### config.mk
export PLATFORM = asap7
export DESIGN_NAME = pipeline_hazard_controller
export DESIGN_NICKNAME = d
export VERILOG_FILES = /design/src/rtl/pipeline_hazard_controller.sv
export SDC_FILE = /design/constraint.sdc
export NUM_CORES = 1
export LEC_CHECK = 0
export BUFFER_PORTS_ARGS = -buffer_cell BUFx2_ASAP7_75t_R
export CAP_MARGIN = 20
export CORE_ASPECT_RATIO = 1.1
export CORE_MARGIN = 1
export CORE_UTILIZATION = 45
export CORNER = TC
export CTS_CLUSTER_SIZE = 25
export DETAILED_ROUTE_END_ITERATION = 10
export PLACE_DENSITY = 0.72
export SETUP_SLACK_MARGIN = 2.0
export SLEW_MARGIN = 20
export SYNTH_ARGS = -nofsm -noshare
export SYNTH_HDL_FRONTEND = slang
export SYNTH_SLANG_ARGS = --single-unit
### constraint.sdc
# times in ps, capacitances in fF
create_clock -name clk -period 680 [get_ports clk]
set_input_delay 102 -clock clk [delete_from_list [all_inputs] [get_ports clk]]
set_output_delay 102 -clock clk [all_outputs]
set_load 5 [all_outputs]
### src/rtl/pipeline_hazard_controller.sv
// Five-stage pipeline sequencer: post-reset flush, load-use bubbles, EX redirect flushes and
// data-memory waits with timeout fault. Define PIPE_PERF_CNT_EN to add stall/bubble/flush counters.
module pipeline_hazard_controller #(
    parameter int unsigned INIT_CYCLES = 2,
    parameter int unsigned MEM_TIMEOUT = 255,
    parameter int unsigned CNT_W       = 8
) (
    input  logic       clk,
    input  logic       rst,
    input  logic       mem_read_ex,
    input  logic [4:0] rd_ex,
    input  logic [4:0] rs1_id,
    input  logic [4:0] rs2_id,
    input  logic       rs1_used_id,
    input  logic       rs2_used_id,
    input  logic       redirect_ex,
    input  logic       dmem_req_mem,
    input  logic       dmem_ready,
    output logic       pc_en,
    output logic       if_id_en,
    output logic       if_id_clear,
    output logic       id_ex_en,
    output logic       id_ex_clear,
    output logic       ex_mem_en,
    output logic       ex_mem_clear,
    output logic       mem_wb_en,
    output logic       mem_wb_clear,
    output logic       mem_fault
`ifdef PIPE_PERF_CNT_EN
    ,
    output logic [31:0] stall_cycles,
    output logic [31:0] bubble_count,
    output logic [31:0] flush_count
`endif
);

    typedef enum logic [1:0] {
        S_INIT,
        S_RUN,
        S_MEM_WAIT,
        S_FAULT
    } state_t;

    localparam logic [CNT_W-1:0] INIT_LAST   = CNT_W'(INIT_CYCLES - 1);
    localparam logic [CNT_W-1:0] TIMEOUT_CNT = CNT_W'(MEM_TIMEOUT);

    state_t           r_state;
    state_t           w_next_state;
    logic [CNT_W-1:0] r_cnt;
    logic [CNT_W-1:0] w_next_cnt;

    logic w_load_use;
    logic w_stall;
    logic w_flush;
    logic w_bubble;

    assign w_load_use = mem_read_ex && (rd_ex != 5'd0) &&
                        ((rs1_used_id && (rs1_id == rd_ex)) ||
                         (rs2_used_id && (rs2_id == rd_ex)));

    // Mutually exclusive action decode; MEM_WAIT release re-runs the RUN priority chain.
    always_comb begin
        w_stall  = 1'b0;
        w_flush  = 1'b0;
        w_bubble = 1'b0;
        case (r_state)
            S_RUN: begin
                w_stall  = dmem_req_mem && !dmem_ready;
                w_flush  = !w_stall && redirect_ex;
                w_bubble = !w_stall && !redirect_ex && w_load_use;
            end
            S_MEM_WAIT: begin
                w_stall  = !dmem_ready;
                w_flush  = dmem_ready && redirect_ex;
                w_bubble = dmem_ready && !redirect_ex && w_load_use;
            end
            default: ;
        endcase
    end

    always_ff @(posedge clk or posedge rst) begin
        if (rst) begin
            r_state <= S_INIT;
            r_cnt   <= '0;
        end else begin
            r_state <= w_next_state;
            r_cnt   <= w_next_cnt;
        end
    end

    always_comb begin
        w_next_state = r_state;
        w_next_cnt   = r_cnt;
        case (r_state)
            S_INIT: begin
                w_next_cnt = r_cnt + 1'b1;
                if (r_cnt == INIT_LAST) begin
                    w_next_state = S_RUN;
                    w_next_cnt   = '0;
                end
            end
            S_RUN: begin
                if (w_stall) begin
                    w_next_state = S_MEM_WAIT;
                    w_next_cnt   = CNT_W'(1);
                end
            end
            S_MEM_WAIT: begin
                if (dmem_ready) begin
                    w_next_state = S_RUN;
                    w_next_cnt   = '0;
                end else begin
                    if (r_cnt != '1) begin
                        w_next_cnt = r_cnt + 1'b1;
                    end
                    if ((MEM_TIMEOUT != 0) && (r_cnt == TIMEOUT_CNT)) begin
                        w_next_state = S_FAULT;
                    end
                end
            end
            S_FAULT: ;
            default: begin
                w_next_state = S_INIT;
                w_next_cnt   = '0;
            end
        endcase
    end

    always_comb begin
        pc_en        = 1'b1;
        if_id_en     = 1'b1;
        if_id_clear  = 1'b0;
        id_ex_en     = 1'b1;
        id_ex_clear  = 1'b0;
        ex_mem_en    = 1'b1;
        ex_mem_clear = 1'b0;
        mem_wb_en    = 1'b1;
        mem_wb_clear = 1'b0;
        mem_fault    = 1'b0;
        case (r_state)
            S_INIT: begin
                pc_en        = 1'b0;
                if_id_clear  = 1'b1;
                id_ex_clear  = 1'b1;
                ex_mem_clear = 1'b1;
                mem_wb_clear = 1'b1;
            end
            S_FAULT: begin
                pc_en     = 1'b0;
                if_id_en  = 1'b0;
                id_ex_en  = 1'b0;
                ex_mem_en = 1'b0;
                mem_wb_en = 1'b0;
                mem_fault = 1'b1;
            end
            default: begin
                if (w_stall) begin
                    pc_en        = 1'b0;
                    if_id_en     = 1'b0;
                    id_ex_en     = 1'b0;
                    ex_mem_en    = 1'b0;
                    mem_wb_clear = 1'b1;
                end
                if (w_flush) begin
                    if_id_clear = 1'b1;
                    id_ex_clear = 1'b1;
                end
                if (w_bubble) begin
                    pc_en       = 1'b0;
                    if_id_en    = 1'b0;
                    id_ex_clear = 1'b1;
                end
            end
        endcase
    end

`ifdef PIPE_PERF_CNT_EN
    logic [31:0] r_stall_cycles;
    logic [31:0] r_bubble_count;
    logic [31:0] r_flush_count;

    // Action strobes are already zero in INIT and FAULT, which inhibits counting there.
    always_ff @(posedge clk or posedge rst) begin
        if (rst) begin
            r_stall_cycles <= '0;
            r_bubble_count <= '0;
            r_flush_count  <= '0;
        end else begin
            if (w_stall)  r_stall_cycles <= r_stall_cycles + 32'd1;
            if (w_bubble) r_bubble_count <= r_bubble_count + 32'd1;
            if (w_flush)  r_flush_count  <= r_flush_count + 32'd1;
        end
    end

    assign stall_cycles = r_stall_cycles;
    assign bubble_count = r_bubble_count;
    assign flush_count  = r_flush_count;
`endif

endmodule
==> results.toml, run 1 <==
[cells_and_area]
multiInputGateArea_um2 = 8.311
nets = 171
areaGrowthSynthToFinish_pct = 27.23
stdcell_count = 189
diodes = 0
regArea_um2 = 3.791
drive_above_1_share_pct = 42.86
fillers = 177

[clocking]
postCtsHoldBufs = 0
cts_setup_buffers = 0
ctsHtreeMaxLevel = 1
root_buffer = "BUFx2"
clock_sinks = 10
cts_resized = 0
cts_tree = "done"
path_clk_slew_ps = 21
clk_path_buf_depth = 2
clock_latency_ps = 40
numCtsBuffers = 3

[flow_run]
maxCapViolations = 0

[power_and_ir_drop]
fin_total_pwr_mw = 0.03441
power_density_mw_per_mm2 = 1996
peakVddDrop_uv = 1374
total_leakage_power_nw = 14.38

[global_routing]
grt_pass1_vias = 1070
grt_usage_pct = 5.927
grt-ovfl-total = 0
grt_pass1_wl_um = 437
grt_max_degree = 13

[timing]
clock_skew_ps = 2.839
fmaxAchievable_mhz = 2483
worst_pin_slew_ps = 92.76
slew_headroom_pct = 71.01
finalCriticalPeriod_ps = 402.8
rsz0062_at_grt = "no"
timing.final.crit_share_pct = 59.23
slew_violations = 0
fin_tns_setup_ps = 0
hold_violations = 0
finalSetupViolations = 0

[worst_setup_path]
cp_num_buf_inv = 2
crit_path_end_kind = "primary output"
path_max_fanout = 10
path_common_cell = "OA21x2"
regToRegSetupSlack_ps = 366
path_cells = "INVx1, OA211x2, OA21x2, NAND2x1, OA21x2, BUFx2"
slowest_delay_ps = 92
r2r_cells = 5
arrival_ps = 301
r2r_end = "r_cnt[0]"
critPathRequiredTime_ps = 578
start_kind = "flop"
slowest_stage = "DFFASRHQNx1"
cpLargestDelayFamily = "compound AO/OA/AOI/OAI gates"
reg2reg_from = "r_cnt[0]"
path_class = "flop to primary output"

[synth]
synth.largest_area_cell = "DFFASRHQNx1"
synth.area.top_cells = "DFFASRHQNx1 (28%), XNOR2x2 (12%), AO21x1 (7.1%), INVx1 (5.5%), AND4x1 (5.3%)"
synthCells = 110
dominantRegCellSynth = "DFFASRHQNx1"
seq_area_frac_synth_pct = 27.99
yosys_warnings = 1
syn-cell-area_um2 = 13.55
synth_top_area_share_pct = 27.99
async_flop_share_pct = 100.0
synth_seq_cells = 10
avgSynthCellArea_um2 = 0.1231
synth_cell_types = 27

[placement]
post-place-cells = 185
gp_congestion = 0.5192
hpwl_um = 216
port_buffers = 32

[detailed_routing]
first_pass_iters = 2
m3_length_um = 119
avgViaCountPerCell = 5.540
drc_errors = 0
wl_per_cell_um = 1.360
via_count = 1047
ant_nets = 0
drt_iter0_drc = 30
wl_m4_um = 21
finalWirelength_um = 257
m2Wirelength_um = 97

[hold_path]
whs_path_depth = 1
min_to = "r_cnt[2]"
hold_path.class = "flop to flop"
min_from = "r_cnt[2]"

[die]
pin_count = 33
start_util_pct = 46.08
die_w_um = 7.230
rows = 21
die-height_um = 7.753
die_area_um2 = 56.05
coreArea_um2 = 29.39

[status]
outcome = "finished, final reports clean"
[synthesized netlist by cell type (3+ instances only)]
| cell | number |
|---|---|
| AND2x2 | 4 |
| OR3x1 | 3 |
| OA211x2 | 3 |
| OAI21x1 | 4 |
| OA21x2 | 7 |
| BUFx2 | 7 |
| AO21x1 | 11 |
| NAND2x1 | 3 |
| DFFASRHQNx1 | 10 |
| INVx1 | 17 |
| AND3x1 | 4 |
| XNOR2x2 | 10 |
| AND4x1 | 7 |
| NOR2x1 | 4 |
[power by group]
group,switching (mW),internal [mW]
clock network,0.00616,0.00940
logic,0.00296,0.00438
registers,0,0.0115
[flip-flops by register name, summed over array words and instances (netlist names)]
| register | flops |
|---|---|
| r_cnt | 8 |
| r_state | 2 |
[stage by stage]
stage | hold slack, ps | worst slack (ps) | utilization, % | area, um^2
3_5_place_dp | 71.30 | 301.4 | 57.29 | 16.84
5_1_grt | 73.42 | 266.6 | 58.63 | 17.23
6_report | 69.77 | 277.2 | 58.63 | 17.23
4_1_cts | 70.62 | 277.1 | 58.63 | 17.23
3_3_place_gp | 70.05 | 302.9 | 57.29 | 16.84
2_1_floorplan | 66.25 | 312.7 | - | 13.94
[final cells by class]
type | count | share of cell area, %
repair buffers | 32 | 13.54
well taps | 42 | 7.107
multi-input cells | 74 | 48.22
flip-flops and latches | 10 | 22.00
tie cells | 10 | 2.538
clock buffers | 4 | 2.284
inverters | 17 | 4.315
[layer usage]
metal	vias to the layer above	track usage, %	share of wire, %
M1	448	-	-
M2	537	12.56	38
M3	47	10.87	46
M4	15	2.580	8.2
M5	0	3.351	7.4
M6	0	0	0
M7	-	0	0
[worst max path at each step]
stage               startpoint        to  slack, ps  cells after the start
finish              r_state[0]     pc_en        277                      6
global route        r_state[0]     pc_en        267                      6
detailed placement    rd_ex[2]     pc_en        301                      7
global placement      rd_ex[2]     pc_en        303                      7
floorplan           dmem_ready  if_id_en        313                      5
CTS                 r_state[0]     pc_en        277                      6
[layout by cell type (no fill, tap or decap), types with 4 or more instances in the layout]
cell,n
OAI21x1,4
AND4x1,7
AND3x1,4
OA21x2,7
BUFx2,35
NOR2x1,4
INVx1,17
AO21x1,11
TIEHIx1,10
AND2x2,4
DFFASRHQNx1,10
XNOR2x2,10
[cell families (layout without fill, tap and decap cells)]
group                     count (synthesis)  in the layout  share of synthesized area (%)
AOI/OAI and AO/OA                        32             32                          26.59
xor gates and xnor gates                 11             11                          13.02
buffers and inverters                    25             53                          10.33
DFF                                      10             10                          27.99
other                                     1             10                         0.3229
and+or+nand+nor                          31             31                          21.74
Note: power is estimated with default switching activity, not from simulation.
==> run 2, diff against run 1 <==
==> constraint.sdc (replaced) <==
# times in ps, capacitances in fF
create_clock -name clk -period 400 [get_ports clk]
set_input_delay 60 -clock clk [delete_from_list [all_inputs] [get_ports clk]]
set_output_delay 60 -clock clk [all_outputs]
set_load 5 [all_outputs]
==> run 2 against run 1 <==
Worst hold slack lost 32 ps. Critical path type unchanged. Die area is the same. Global-route usage grew 0.24 points. Clock skew shrank 0.32 ps. Largest power group is now sequential cells. Highest routed layer unchanged.
==> results.toml, run 2 (same netlist as run 1, synthesis figures left out) <==
[status]
outcome = "finished, final reports clean"

[clocking]
numCtsBuffers = 3
postCtsHoldBufs = 0
clock_sinks = 10
cts_setup_buffers = 0
clock_latency_ps = 39
clk_path_buf_depth = 2
cts_tree = "done"
root_buffer = "BUFx2"
ctsHtreeMaxLevel = 1
path_clk_slew_ps = 18
cts_resized = 0

[detailed_routing]
wl_m4_um = 25
m3_length_um = 132
drc_errors = 0
via_count = 1062
first_pass_iters = 3
wl_per_cell_um = 1.420
avgViaCountPerCell = 5.649
ant_nets = 0
m2Wirelength_um = 91
finalWirelength_um = 267
drt_iter0_drc = 10

[flow_run]
maxCapViolations = 0

[cells_and_area]
layout_common_cells = "BUFx2 (35), INVx1 (17), AO21x1 (11)"
areaGrowthSynthToFinish_pct = 25.94
largest_register_ffs = 8
drive_above_1_share_pct = 42.47
fillers = 170
layout_commonest_cell = "BUFx2"
nets = 171
regMostFlops = "r_cnt"
reg.largest.list = "r_cnt x8, r_state x2"
diodes = 0
final_util_pct = 58.04
fin_area_um2 = 17.06

[die]
pin_count = 33
die_area_um2 = 56.05
die_w_um = 7.230
die-height_um = 7.753
start_util_pct = 46.08
coreArea_um2 = 29.39
rows = 21

[global_routing]
grt_pass1_wl_um = 450
grt_usage_pct = 6.165
grt_pass1_vias = 1118
grt_max_degree = 13
grt-ovfl-total = 0

[timing]
slew_violations = 0
slew_headroom_pct = 70.88
worst_pin_slew_ps = 93.19
fin_tns_setup_ps = 0
finalSetupViolations = 0
hold_violations = 0
fmaxAchievable_mhz = 2764
finalCriticalPeriod_ps = 361.8
timing.final.crit_share_pct = 90.46
clock_skew_ps = 2.524
fin_ws_ps = 38.16
rsz0062_at_grt = "no"

[placement]
placedInstanceArea_um2 = 16.84
port_buffers = 32
gp_congestion = 0.5264
dpl_worst_slack_ps = 83.29
hpwl_um = 219.5

[power_and_ir_drop]
fin_total_pwr_mw = 0.04905
total_leakage_power_nw = 14.14
peakVddDrop_uv = 1502
power_density_mw_per_mm2 = 2875

[worst_setup_path]
crit_path_end_kind = "primary output"
path_max_fanout = 10
path_class = "flop to primary output"
r2r_cells = 5
arrival_ps = 302
critPathRequiredTime_ps = 340
start_kind = "flop"

[hold_path]
hold_path.class = "input pin to async pin"
## run 2: final cells by class
class / count / area, um^2 / area share [%]
clock buffers: 3 / 0.2187 / 1.282
inverters: 17 / 0.7436 / 4.359
multi-input cells: 74 / 8.311 / 48.72
flip-flops and latches: 10 / 3.791 / 22.22
well taps: 42 / 1.225 / 7.179
tie cells: 10 / 0.4374 / 2.564
repair buffers: 32 / 2.333 / 13.68
## run 2: stage by stage
step | instances | hold WS (ps)
finish | 188 | 37.53
global route | 188 | 37.68
floorplan | 119 | 59.59
global placement | 185 | 68.93
CTS | 188 | 38.07
detailed placement | 185 | 70.43
## run 2: power by group
group	internal, mW	switching, mW
clock network	0.00772	0.00929
registers	0.0196	0
logic	0.00744	0.00499
total	0.0348	0.0143
## run 2: final timing paths
path | start | end | slack, ps
setup / recovery | r_state[0] | pc_en | 38
hold / removal | rst | r_state[1] | 38
setup reg to reg | r_cnt[0] | r_cnt[0] | 87
hold reg to reg | r_cnt[2] | r_cnt[2] | 70
max in group asynchronous | rst | r_cnt[4] | 342
min in group clk | r_cnt[2] | r_cnt[2] | 70
## run 2: per-layer routing
metal,vias up,track usage (%),share of wire (%)
M1,447,-,-
M2,541,11.05,34
M3,56,12.58,49
M4,18,2.807,9.4
M5,0,3.884,7.1
M6,0,0,0
M7,-,0,0
## run 2: worst max-delay path: stages, from the launching register on
cell,delay (ps)
DFFASRHQNx1,93
INVx1,30
OA211x2,47
OA21x2,28
NAND2x1,14
OA21x2,24
BUFx2,27
==> run 3, diff against run 2 <==
--- a/config.mk
+++ b/config.mk
@@ -5,6 +5,8 @@
 export SDC_FILE = /design/constraint.sdc
 export NUM_CORES = 1
 export LEC_CHECK = 0
+export ABC_AREA = 1
+export ABC_CLOCK_PERIOD_IN_PS = 400
 export BUFFER_PORTS_ARGS = -buffer_cell BUFx2_ASAP7_75t_R
 export CAP_MARGIN = 20
 export CORE_ASPECT_RATIO = 1.1
@@ -13,7 +15,7 @@
 export CORNER = TC
 export CTS_CLUSTER_SIZE = 25
 export DETAILED_ROUTE_END_ITERATION = 10
-export PLACE_DENSITY = 0.72
+export PLACE_DENSITY = 0.7
 export SETUP_SLACK_MARGIN = 2.0
 export SLEW_MARGIN = 20
 export SYNTH_ARGS = -nofsm -noshare
==> run 3 against run 2 <==
Synthesized cell count up 20%. Sequential power rose to 4.4 times the previous value. Critical path type unchanged. Flip-flop and latch count unchanged. Largest cell class unchanged. Maximum frequency up 1.1%. Global-route usage up 0.22 points.
==> results.toml, run 3 <==
[status]
outcome = "finished, final reports clean"

[power_and_ir_drop]
total_leakage_power_nw = 12.62
p_clk_share_pct = 4.9
p_int_mw = 0.1586
p_switching_mw = 0.2032
combPwrFrac_pct = 71.4
power_density_mw_per_mm2 = 17370
peakVddDrop_uv = 7754
p_seq_share_pct = 23.7
switching_share_pct = 56.16
fin_total_pwr_mw = 0.3619

[synth]
synth_adder_area_share_pct = 0
dominantRegCellSynth = "DFFASRHQNx1"
async_flop_share_pct = 100.0
avgSynthCellArea_um2 = 0.1264
synth.largest_area_cell = "DFFASRHQNx1"
syn-cell-area_um2 = 16.68
synth_comb_area_leader = "simple AND/OR/NAND/NOR gates"
synth_top_cells_by_count = "NOR2x1 (23), INVx1 (21), AOI21x1 (12), NAND2x1 (11), DFFASRHQNx1 (10)"
synth_compound_area_share_pct = 14.07
yosys_warnings = 1
seq_area_frac_synth_pct = 22.73
synth_cell_types = 26
synth-xor-area-share_pct = 11.54
synth_top_area_share_pct = 22.73
synthCells = 132
synth_seq_cells = 10
yosys.area_share.simple_pct = 43.01
synth.area.top_cells = "DFFASRHQNx1 (23%), NOR2x1 (12%), AOI21x1 (8.4%), XNOR2x2 (7.7%), NAND2x1 (5.8%)"
synth.most_common_cell = "NOR2x1"

[die]
start_util_pct = 46.49
coreArea_um2 = 35.88
die-height_um = 8.384
die_w_um = 7.804
rows = 23
die_area_um2 = 65.43
pin_count = 33

[clocking]
root_buffer = "BUFx2"
postCtsHoldBufs = 0
clock_latency_ps = 39
cts_setup_buffers = 0
path_clk_slew_ps = 20
numCtsBuffers = 3
ctsHtreeMaxLevel = 1
clk_path_buf_depth = 2
cts_resized = 0
cts_tree = "done"
clock_sinks = 10

[timing]
slew_violations = 0
fmaxAchievable_mhz = 2795
timing.final.crit_share_pct = 89.45
slew_headroom_pct = 70.65
finalSetupViolations = 0
hold_violations = 0
rsz0062_at_grt = "no"
fin_ws_ps = 42.20
clock_skew_ps = 2.725
fin_tns_setup_ps = 0
finalCriticalPeriod_ps = 357.8
worst_pin_slew_ps = 93.91

[cells_and_area]
areaGrowthSynthToFinish_pct = 24.91
largest_register_ffs = 8
fillers = 200
regMostFlops = "r_cnt"
final_util_pct = 58.07
stdcell_count = 221
layout_common_cells = "BUFx2 (35), NOR2x1 (23), INVx1 (21)"
reg.largest.list = "r_cnt x8, r_state x2"
drive_above_1_share_pct = 37.14
nets = 200
layout_commonest_cell = "BUFx2"
diodes = 0

[flow_run]
maxCapViolations = 0

[placement]
post-place-cells = 218
hpwl_um = 262.9
dpl_worst_slack_ps = 87.40
port_buffers = 32
gp_congestion = 0.4743

[worst_setup_path]
path_class = "flop to primary output"
crit_path_end_kind = "primary output"
path_max_fanout = 5
arrival_ps = 298
start_kind = "flop"
critPathRequiredTime_ps = 340

[global_routing]
grt_pass1_wl_um = 535
grt_max_degree = 12
grt_usage_pct = 6.383
grt-ovfl-total = 0
grt_pass1_vias = 1240

[detailed_routing]
wl_per_cell_um = 1.425
avgViaCountPerCell = 5.362
drc_errors = 0
first_pass_iters = 3
ant_nets = 0
drt_iter0_drc = 7
via_count = 1185
wl_m4_um = 35
m2Wirelength_um = 103
m3_length_um = 158
finalWirelength_um = 315

[hold_path]
hold_path.class = "input pin to async pin"
-- run 3: cell count changes after synthesis, moves of 5 or more --
cell     before  now
NAND2x1       3   11
NOR3x1        0    5
AND4x1        7    1
NOR2x1        4   23
BUFx2         7    1
AOI21x1       0   12
OA21x2        7    1
-- run 3: power by group through the flow --
stage	clock, mW	combinational (mW)	sequential, mW
3_3_place_gp	0	0.258	0.0865
3_5_place_dp	0	0.259	0.0871
5_1_grt	0.0188	0.270	0.0875
4_1_cts	0.0178	0.261	0.0862
2_1_floorplan	0	0.223	0.0842
6_report	0.0176	0.258	0.0858
-- run 3: worst paths after layout --
check,cells after the start,slack [ps],endpoint,startpoint
setup reg to reg,6,119,r_cnt[3],r_cnt[0]
setup / recovery,9,42,id_ex_clear,r_state[0]
max in group asynchronous,2,340,r_cnt[2],rst
hold reg to reg,3,93,r_cnt[3],r_cnt[3]
min in group clk,4,76,r_state[0],dmem_ready
hold / removal,2,39,r_cnt[6],rst
-- run 3: cell type report --
cell class / count / area [um^2] / area share (%)
multi-input cells: 95 / 11.45 / 54.93
flip-flops and latches: 10 / 3.791 / 18.19
repair buffers: 33 / 2.420 / 11.62
well taps: 46 / 1.341 / 6.438
inverters: 24 / 1.181 / 5.668
tie cells: 10 / 0.4374 / 2.099
clock buffers: 3 / 0.2187 / 1.050
-- run 3: per-stage QoR --
| stage | hold WS, ps | cell area [um^2] |
|---|---|---|
| 2_1_floorplan | 59.59 | 17.07 |
| 3_3_place_gp | 83.28 | 20.62 |
| 3_5_place_dp | 84.30 | 20.62 |
| 4_1_cts | 38.39 | 20.83 |
| 5_1_grt | 39.69 | 20.83 |
| 6_report | 38.67 | 20.83 |
-- run 3: worst max-delay path: stages (launching register included) --
cell and delay, ps:
DFFASRHQNx1 84, INVx2 18, NAND2x1 18, NAND2x1 19, AND3x1 30, NAND3x1 13, AOI21x1 22, INVx1 14
NAND2x1 11, BUFx2 28
-- run 3: layer usage --
metal  part of all wire (%)  GRT usage, %  up-vias
M1                        -             -      486
M2                       33         12.19      626
M3                       50         14.38       55
M4                       11         2.329       18
M5                      5.1         1.996        0
M6                        0             0        0
M7                        0             0        -
-- run 3: logic make-up (layout without fill, tap and decap cells) --
family,after synthesis,count (layout)
AND/OR/NAND/NOR,61,61
buffers and inverters,26,60
AO/OA/AOI/OAI,22,22
XOR/XNOR,12,12
flip-flops,10,10
other,1,10
